## src/rtl/irotary_pkg.sv

```systemverilog
// Shared constants for the rotary quadrature generator and its decoder benches:
// phase codes and the FSM state encoding.
package irotary_pkg;

  localparam logic [1:0] PH_ZERO      = 2'b00;
  localparam logic [1:0] PH_BOTH      = 2'b11;
  localparam logic [1:0] PH_CW_FIRST  = 2'b10;
  localparam logic [1:0] PH_CCW_FIRST = 2'b01;

  typedef enum logic [2:0] {
    ST_IDLE = 3'd0,
    ST_PH1  = 3'd1,
    ST_PH2  = 3'd2,
    ST_PH3  = 3'd3,
    ST_REST = 3'd4
  } state_e;

  // Phase driven on entry to PH1 (leave-zero) or PH3 (last-before-zero) for a direction.
  function automatic logic [1:0] edge_phase(input logic cw, input logic leaving);
    return (cw ^ ~leaving) ? PH_CW_FIRST : PH_CCW_FIRST;
  endfunction

endpackage

```

## src/rtl/irotary_dwell_timer.sv

```systemverilog
// Dwell timer: loads QUARTER_CYCLES on load_i, counts down to zero without wrapping,
// and flags expiry during the last clock of the dwell.
module irotary_dwell_timer #(
  parameter int QUARTER_CYCLES = 16,
  localparam int TW = $clog2(QUARTER_CYCLES + 1)
) (
  input  logic i_clk,
  input  logic i_rst_n,
  input  logic load_i,
  output logic expire_o
);

  logic [TW-1:0] cnt_q;

  always_ff @(posedge i_clk or negedge i_rst_n) begin
    if (!i_rst_n)           cnt_q <= '0;
    else if (load_i)        cnt_q <= TW'(QUARTER_CYCLES);
    else if (cnt_q != '0)   cnt_q <= cnt_q - TW'(1);
  end

  // Loaded with N and expiring at 1 gives exactly N clocks in the state.
  assign expire_o = (cnt_q == TW'(1));

endmodule

```

## src/rtl/irotary_quadrature_gen.sv

```systemverilog
// Incremental rotary encoder emulator: queues CW/CCW step requests as a signed net count
// and plays each step out as a full Gray cycle on phase A/B.
module irotary_quadrature_gen
  import irotary_pkg::*;
#(
  parameter int QUARTER_CYCLES = 16,
  parameter int CNT_W          = 4
) (
  input  logic i_clk,
  input  logic i_rst_n,
  input  logic i_step,
  input  logic i_step_cw,
  output logic o_phase_a,
  output logic o_phase_b,
  output logic o_busy,
  output logic o_step_done,
  output logic o_overflow
);

  localparam int PMAX = (1 << (CNT_W - 1)) - 1;
  typedef logic signed [CNT_W+1:0] wide_t;
  localparam wide_t PMAX_W = wide_t'(PMAX);

  state_e                    state_q, state_d;
  logic                      dir_q, dir_d;
  logic signed [CNT_W-1:0]   pend_q, pend_d;
  logic [1:0]                ph_q, ph_d;
  logic                      done_q, done_d;
  logic                      ovf_q, ovf_d;
  logic                      start;
  logic                      tmr_load, expire;
  wide_t                     req, cons, sum;

  irotary_dwell_timer #(.QUARTER_CYCLES(QUARTER_CYCLES)) u_timer (
    .i_clk    (i_clk),
    .i_rst_n  (i_rst_n),
    .load_i   (tmr_load),
    .expire_o (expire)
  );

  always_ff @(posedge i_clk or negedge i_rst_n) begin
    if (!i_rst_n) begin
      state_q <= ST_IDLE;
      dir_q   <= 1'b0;
      pend_q  <= '0;
      ph_q    <= PH_ZERO;
      done_q  <= 1'b0;
      ovf_q   <= 1'b0;
    end else begin
      state_q <= state_d;
      dir_q   <= dir_d;
      pend_q  <= pend_d;
      ph_q    <= ph_d;
      done_q  <= done_d;
      ovf_q   <= ovf_d;
    end
  end

  always_comb begin
    state_d = state_q;
    dir_d   = dir_q;
    ovf_d   = 1'b0;
    start   = (state_q == ST_IDLE) && (pend_q != '0);
    req     = '0;
    cons    = '0;
    if (i_step) req  = i_step_cw ? wide_t'(1) : -wide_t'(1);
    // A start consumes toward zero using the sign before this clock's accept.
    if (start)  cons = pend_q[CNT_W-1] ? wide_t'(1) : -wide_t'(1);
    sum = wide_t'(pend_q) + cons + req;
    if (sum > PMAX_W || sum < -PMAX_W) begin
      ovf_d = 1'b1;
      sum   = wide_t'(pend_q) + cons;
    end
    pend_d = sum[CNT_W-1:0];
    unique case (state_q)
      ST_IDLE: if (start) begin
                 state_d = ST_PH1;
                 dir_d   = ~pend_q[CNT_W-1];
               end
      ST_PH1:  if (expire) state_d = ST_PH2;
      ST_PH2:  if (expire) state_d = ST_PH3;
      ST_PH3:  if (expire) state_d = ST_REST;
      ST_REST: if (expire) state_d = ST_IDLE;
      default: state_d = ST_IDLE;
    endcase
  end

  always_comb begin
    ph_d     = PH_ZERO;
    unique case (state_d)
      ST_PH1:  ph_d = edge_phase(dir_d, 1'b1);
      ST_PH2:  ph_d = PH_BOTH;
      ST_PH3:  ph_d = edge_phase(dir_d, 1'b0);
      default: ph_d = PH_ZERO;
    endcase
    done_d   = (state_d == ST_REST) && (state_q != ST_REST);
    tmr_load = (state_d != state_q) && (state_d != ST_IDLE);
  end

  assign o_phase_a   = ph_q[1];
  assign o_phase_b   = ph_q[0];
  assign o_busy      = (state_q != ST_IDLE) || (pend_q != '0);
  assign o_step_done = done_q;
  assign o_overflow  = ovf_q;

endmodule
```

## config.mk

```make
export PLATFORM = asap7
export DESIGN_NAME = irotary_quadrature_gen
export DESIGN_NICKNAME = d
export VERILOG_FILES = /design/src/rtl/irotary_pkg.sv /design/src/rtl/irotary_dwell_timer.sv /design/src/rtl/irotary_quadrature_gen.sv
export SDC_FILE = /design/constraint.sdc
export NUM_CORES = 1
export LEC_CHECK = 0
export ABC_AREA = 1
export BUFFER_PORTS_ARGS = -buffer_cell BUFx2_ASAP7_75t_R
export CORE_MARGIN = 3
export CORE_UTILIZATION = 53
export CORNER = BC
export CTS_BUF_LIST = BUFx8_ASAP7_75t_R
export CTS_CLUSTER_SIZE = 12
export DETAILED_ROUTE_END_ITERATION = 10
export PLACE_DENSITY = 0.81
export SKIP_CTS_REPAIR_TIMING = 1
export SLEW_MARGIN = 20
export SYNTH_ARGS = -nofsm -noshare
export SYNTH_HDL_FRONTEND = slang
export SYNTH_SLANG_ARGS = --single-unit
```

## constraint.sdc

```tcl
# times in ps, capacitances in fF
create_clock -name i_clk -period 880 [get_ports i_clk]
set_clock_uncertainty 10 [all_clocks]
set_input_delay 0 -clock i_clk [delete_from_list [all_inputs] [get_ports i_clk]]
set_output_delay 0 -clock i_clk [all_outputs]
set_load 5 [all_outputs]
```

==> impl_metrics.ini, run 1 <==
[synthesis]
synth_cells = 146
ys_ff_latch = 17
synthFlopType = DFFASRHQNx1
synth.top_cell.area_share_pct = 32.6
netlist_area_sq_um = 19.7
yosysUniqueCellTypes = 30
yosysSeqAreaShare_pct = 32.6
synth_top_cell_by_area = DFFASRHQNx1
yosys.cell_count.top_type = INVx1
avgSynthCellArea_sq_um = 0.135
synthTopCellsByCount = INVx1 (27), DFFASRHQNx1 (17), NAND2x1 (14)
ys_async_sr_fraction_pct = 100
yosysWarnings = 1
synth_area_leaders = DFFASRHQNx1 (33%), AOI21x1 (7.7%), XOR2x2 (6.5%)

[placement]
port_buffers = 8
place_area_sq_um = 22.0
gp_congestion = 0.478
hpwl_um = 267

[critical_path]
critPathTopFamily = simple AND/OR/NAND/NOR gates
cp.arrival_ps = 374
path_cells = NAND3x2 > NOR2x2 > NAND2x1 > INVx1 > FAx1 > INVx1 > AND3x1 > INVx1 > AND2x2 > XOR2x2 > NOR2x1 > INVx1 > AOI21x1 > NOR2x2 > NOR2x2 > OAI21x1
crit_top_cell = INVx1
crit_fanout = 6
worstSetupStartpointType = register
cp_slowest_cell = DFFASRHQNx1
cp_data_required_time_ps = 890
crit_buf_inv = 4
critPathCaptureType = register
slowest_delay_ps = 61
setup.worst_path.class = register to register

[clocking]
cts_tree = done
cts_sinks = 17
cts_htree_levels = 1
clk_latency_ps = 34
cts-buffers-inserted = 3
cts-root-to-sink-buffers = 2
root_buffer = BUFx8
clkTransAtPathRegs_ps = 13

[layout]
diodes = 0
fin_nets = 182
syn_to_final_growth_pct = 16.2
postLayoutCellArea_sq_um = 22.9
nFillCells = 190
drive_gt1_share_pct = 28.4

[route]
first_pass_iters = 3
wl_um = 318
detail-route-antenna-nets = 0
via_per_inst = 5.63
top_layer = M5
wl_per_cell_um = 1.46
route.m4.wl_um = 13
drc = 0
wl_m3_um = 168
drt_iter0_drc = 25
wl_m2_um = 129
num_vias = 1228

[timing]
finalSetupViolCount = 0
grt_setup_unrepaired = no
fin_crit_ps = 364
tightest_slew_ps = 56.6
slew_headroom_pct = 82.3
setup_tns_ps = 0
drv_slew = 0
max_freq_ghz = 2.74
timing.final.hold_violations = 0
post-route-period-util_pct = 41.4

[global_route]
grt-ovfl-total = 0
gr-usage-all-layers_pct = 2.73
grt_first_pass_wirelength_um = 547
grt_start_max_net_pins = 18
grt_pass1_vias = 1231

[floorplanning]
die_y_um = 12.1
fp.dieW_um = 12.1
std_cell_rows = 21
die-area_sq_um = 146
io_pins = 9
fp.coreArea_sq_um = 34.3
initial_core_util_pct = 57.6

[hold_path]
hold_path.class = input pin to register

[run_status]
status = complete, no violations

[flow_run]
maxCapViolations = 0
-- tightest hold or removal path: cells and delay by family --
kind / cells / cell delay, ps
buffers and inverters: 2 / 23
xor gates and xnor gates: 1 / 23
AOI/OAI and AO/OA: 1 / 7
and+or+nand+nor: 1 / 5
-- state kept, by name, indices dropped and copies added, names as in the netlist --
| signal | flops |
|---|---|
| ph_q | 2 |
| state_q | 3 |
| dir_q | 1 |
| o_step_done | 1 |
| u_timer.cnt_q | 5 |
| pend_q | 4 |
| o_overflow | 1 |
-- final timing paths --
check / from / cells after the start / slack, ps / endpoint
worst max-delay path: state_q[2]$_DFF_PN0_ / 16 / 516 / pend_q[2]$_DFF_PN0_
worst min-delay path: i_step / 5 / 3 / pend_q[0]$_DFF_PN0_
worst max register to register: state_q[2]$_DFF_PN0_ / 16 / 516 / pend_q[2]$_DFF_PN0_
worst min register to register: dir_q$_DFF_PN0_ / 2 / 43 / dir_q$_DFF_PN0_
max in group asynchronous: i_rst_n / 5 / 838 / pend_q[0]$_DFF_PN0_
min in group asynchronous: i_rst_n / 5 / 7 / state_q[0]$_DFF_PN0_
-- final cells by class --
type,instances,area (sq um),share of cell area [%]
Sequential cell,17,6.44,28.1
Timing Repair Buffer,12,0.875,3.81
Clock inverter,1,0.0875,0.381
Multi-Input combinational cell,97,11.7,51.1
Inverter,29,1.31,5.72
Tap cell,42,1.22,5.34
Tie cell,17,0.744,3.24
Clock buffer,3,0.525,2.29
-- layer usage --
metal	global-route usage (%)	up-vias
M1	-	494
M2	5.89	695
M3	5.72	34
M4	0.886	5
M5	0.628	0
M6	0	0
M7	0	-
-- cells in the final DEF, fill, tap and decap left out, types with 2 or more instances in the layout --
cell type / count
NAND2x2: 2
AOI21x1: 13
OA21x2: 5
AND3x1: 5
NAND3x2: 3
TIEHIx1: 17
BUFx2: 12
XOR2x2: 8
AND2x2: 4
NOR2x2: 6
NOR2x1: 9
AO21x1: 4
OR2x2: 2
INVx1: 27
BUFx8: 3
OAI21x1: 9
NAND2x1: 14
NOR3x1: 3
NAND3x1: 2
DFFASRHQNx1: 17
-- per-stage QoR --
stage	worst slack [ps]	utilization [%]	std cells	hold WS, ps
after floorplan	541	-	162	-26.9
after global placement	524	64.2	210	-2.72
after detailed placement	520	64.2	210	-2.62
after CTS	517	66.0	214	-37.1
after global routing	501	66.9	218	6.23
final	516	66.9	218	3.46
-- kinds of logic after synthesis --
| kind of cell | share of synthesized area (%) |
|---|---|
| buf+inv | 7.75 |
| compound gates | 19.2 |
| flops | 32.6 |
| fa+ha+maj | 1.03 |
| xor+xnor | 8.20 |
| other cells | 0.222 |
| simple gates | 30.9 |
Power of run 1 is left out: the tool's default activity adds up to more than one toggle a clock period on the data nets, which glitch-free logic cannot reach.
==> inputs of run 2 (changes only) <==
- PLACE_DENSITY: 0.81 -> 0.84
- clock period: 880 -> 295 ps (I/O delays scaled with it)
==> impl_metrics.ini, run 2 (synthesized netlist as in run 1, its figures left out) <==
[clocking]
cts_htree_levels = 1
cts-buffers-inserted = 3
cts-root-to-sink-buffers = 2
root_buffer = BUFx8
clkTransAtPathRegs_ps = 11
cts_tree = done
cts_sinks = 17
clk_latency_ps = 33

[global_route]
grt_start_max_net_pins = 18
grt-ovfl-total = 0
grt_pass1_vias = 1302
grt_first_pass_wirelength_um = 544
gr-usage-all-layers_pct = 2.72

[timing]
grt_setup_unrepaired = yes
finalSetupViolCount = 4
max_freq_ghz = 3.22
tightest_slew_ps = 56.2
drv_slew = 0
worst_slack_ps = -15.7
timing.final.hold_violations = 0
fin_crit_ps = 311
post-route-period-util_pct = 105
slew_headroom_pct = 82.4

[floorplanning]
fp.coreArea_sq_um = 34.3
std_cell_rows = 21
die_y_um = 12.1
die-area_sq_um = 146
initial_core_util_pct = 57.6
io_pins = 9
fp.dieW_um = 12.1

[critical_path]
slowest_delay_ps = 50
worstSetupStartpointType = register
reg2reg_from = state_q[1]$_DFF_PN0_
cp_data_required_time_ps = 304
startpoint = state_q[1]$_DFF_PN0_
cp_slowest_cell = DFFASRHQNx1
cp.arrival_ps = 320
r2r_cells = 16
reg2reg_to = pend_q[1]$_DFF_PN0_
path_cells = NAND3x2 > NOR2x2 > NAND2x1 > INVx1 > FAx1 > INVx1 > AND3x1 > INVx1 > AND2x2 > XOR2x2 > NOR2x1 > INVx1 > AOI21x1 > NOR2x2 > NOR2x2 > OAI21x1
critPathCaptureType = register
crit_fanout = 3
endpoint = pend_q[1]$_DFF_PN0_
reg2reg_slack_ps = -16
setup.worst_path.class = register to register
crit_top_cell = INVx1

[layout]
final_cell_mix = INVx1 (28), BUFx3 (20), DFFASRHQNx1 (17), TIEHIx1 (17), NAND2x1 (14)
drive_gt1_share_pct = 35.2
fin_util_pct = 71.9
reg_top3 = u_timer.cnt_q: 5 flops, pend_q: 4 flops, state_q: 3 flops
regMostFlops = u_timer.cnt_q
finalNonFillerCells = 238
diodes = 0
largest_reg_flops = 5
final_common_cell = INVx1
syn_to_final_growth_pct = 24.8
fin_nets = 202

[flow_run]
maxCapViolations = 0

[hold_path]
min_path_cells = 5
hold_path.class = input pin to register

[route]
drc = 0
drt_iter0_drc = 6
wl_per_cell_um = 1.37
first_pass_iters = 2
via_per_inst = 5.38
detail-route-antenna-nets = 0
wl_um = 326
num_vias = 1281

[placement]
gp_congestion = 0.504
port_buffers = 8
placed_cells = 229
hpwl_um = 285

[run_status]
violations = negative setup slack
status = finished, violations left
## run 2: how the worst min path moves through the flow
| stage | startpoint | endpoint | slack [ps] |
|---|---|---|---|
| after CTS | i_rst_n | ph_q[1]$_DFF_PN0_ | -36 |
| after global placement | i_rst_n | ph_q[0]$_DFF_PN0_ | -3 |
| final | i_step | pend_q[0]$_DFF_PN0_ | 3 |
| after floorplan | i_rst_n | dir_q$_DFF_PN0_ | -27 |
| after global routing | i_step | pend_q[0]$_DFF_PN0_ | 4 |
| after detailed placement | i_rst_n | ph_q[1]$_DFF_PN0_ | -3 |
## run 2: worst max-delay path, delay by kind of cell (launching register included)
kind            cells  cell delay [ps]
compound gates      2               20
flops               1               50
buf+inv             4               39
fa+ha+maj           1               33
xor+xnor            1               26
simple gates        8              115
## run 2: routing by layer
| layer | vias to the layer above | track usage, % | wire [um] |
|---|---|---|---|
| M3 | 26 | 6.25 | 186 |
| M7 | - | 0 | 0 |
| M2 | 719 | 5.26 | 118 |
| M4 | 2 | 0.671 | 16 |
| M1 | 534 | - | - |
| M5 | 0 | 0.819 | 5 |
| M6 | 0 | 0 | 0 |
## run 2: metrics by stage
stage / cell area, sq um / setup TNS (ps) / hold slack, ps / worst slack, ps
after detailed placement: 23.7 / -59.8 / -2.54 / -15.8
after global placement: 23.7 / -26.3 / -3.31 / -7.56
after floorplan: 20.4 / -124 / -26.9 / -35.3
final: 24.6 / -60.8 / 2.58 / -15.7
after global routing: 24.6 / -103 / 3.98 / -26.2
after CTS: 24.3 / -66.8 / -36.5 / -17.5
## run 2: final cells by class
class / instances / area (sq um)
clock buffer: 3 / 0.525
clock inverter: 1 / 0.0437
fill: 173 / 9.65
inverter: 29 / 1.31
multi-input combinational: 97 / 11.7
sequential: 17 / 6.44
tap: 42 / 1.22
tie: 17 / 0.744
timing repair buffer: 32 / 2.62
Power of run 2 is left out for the same reason.
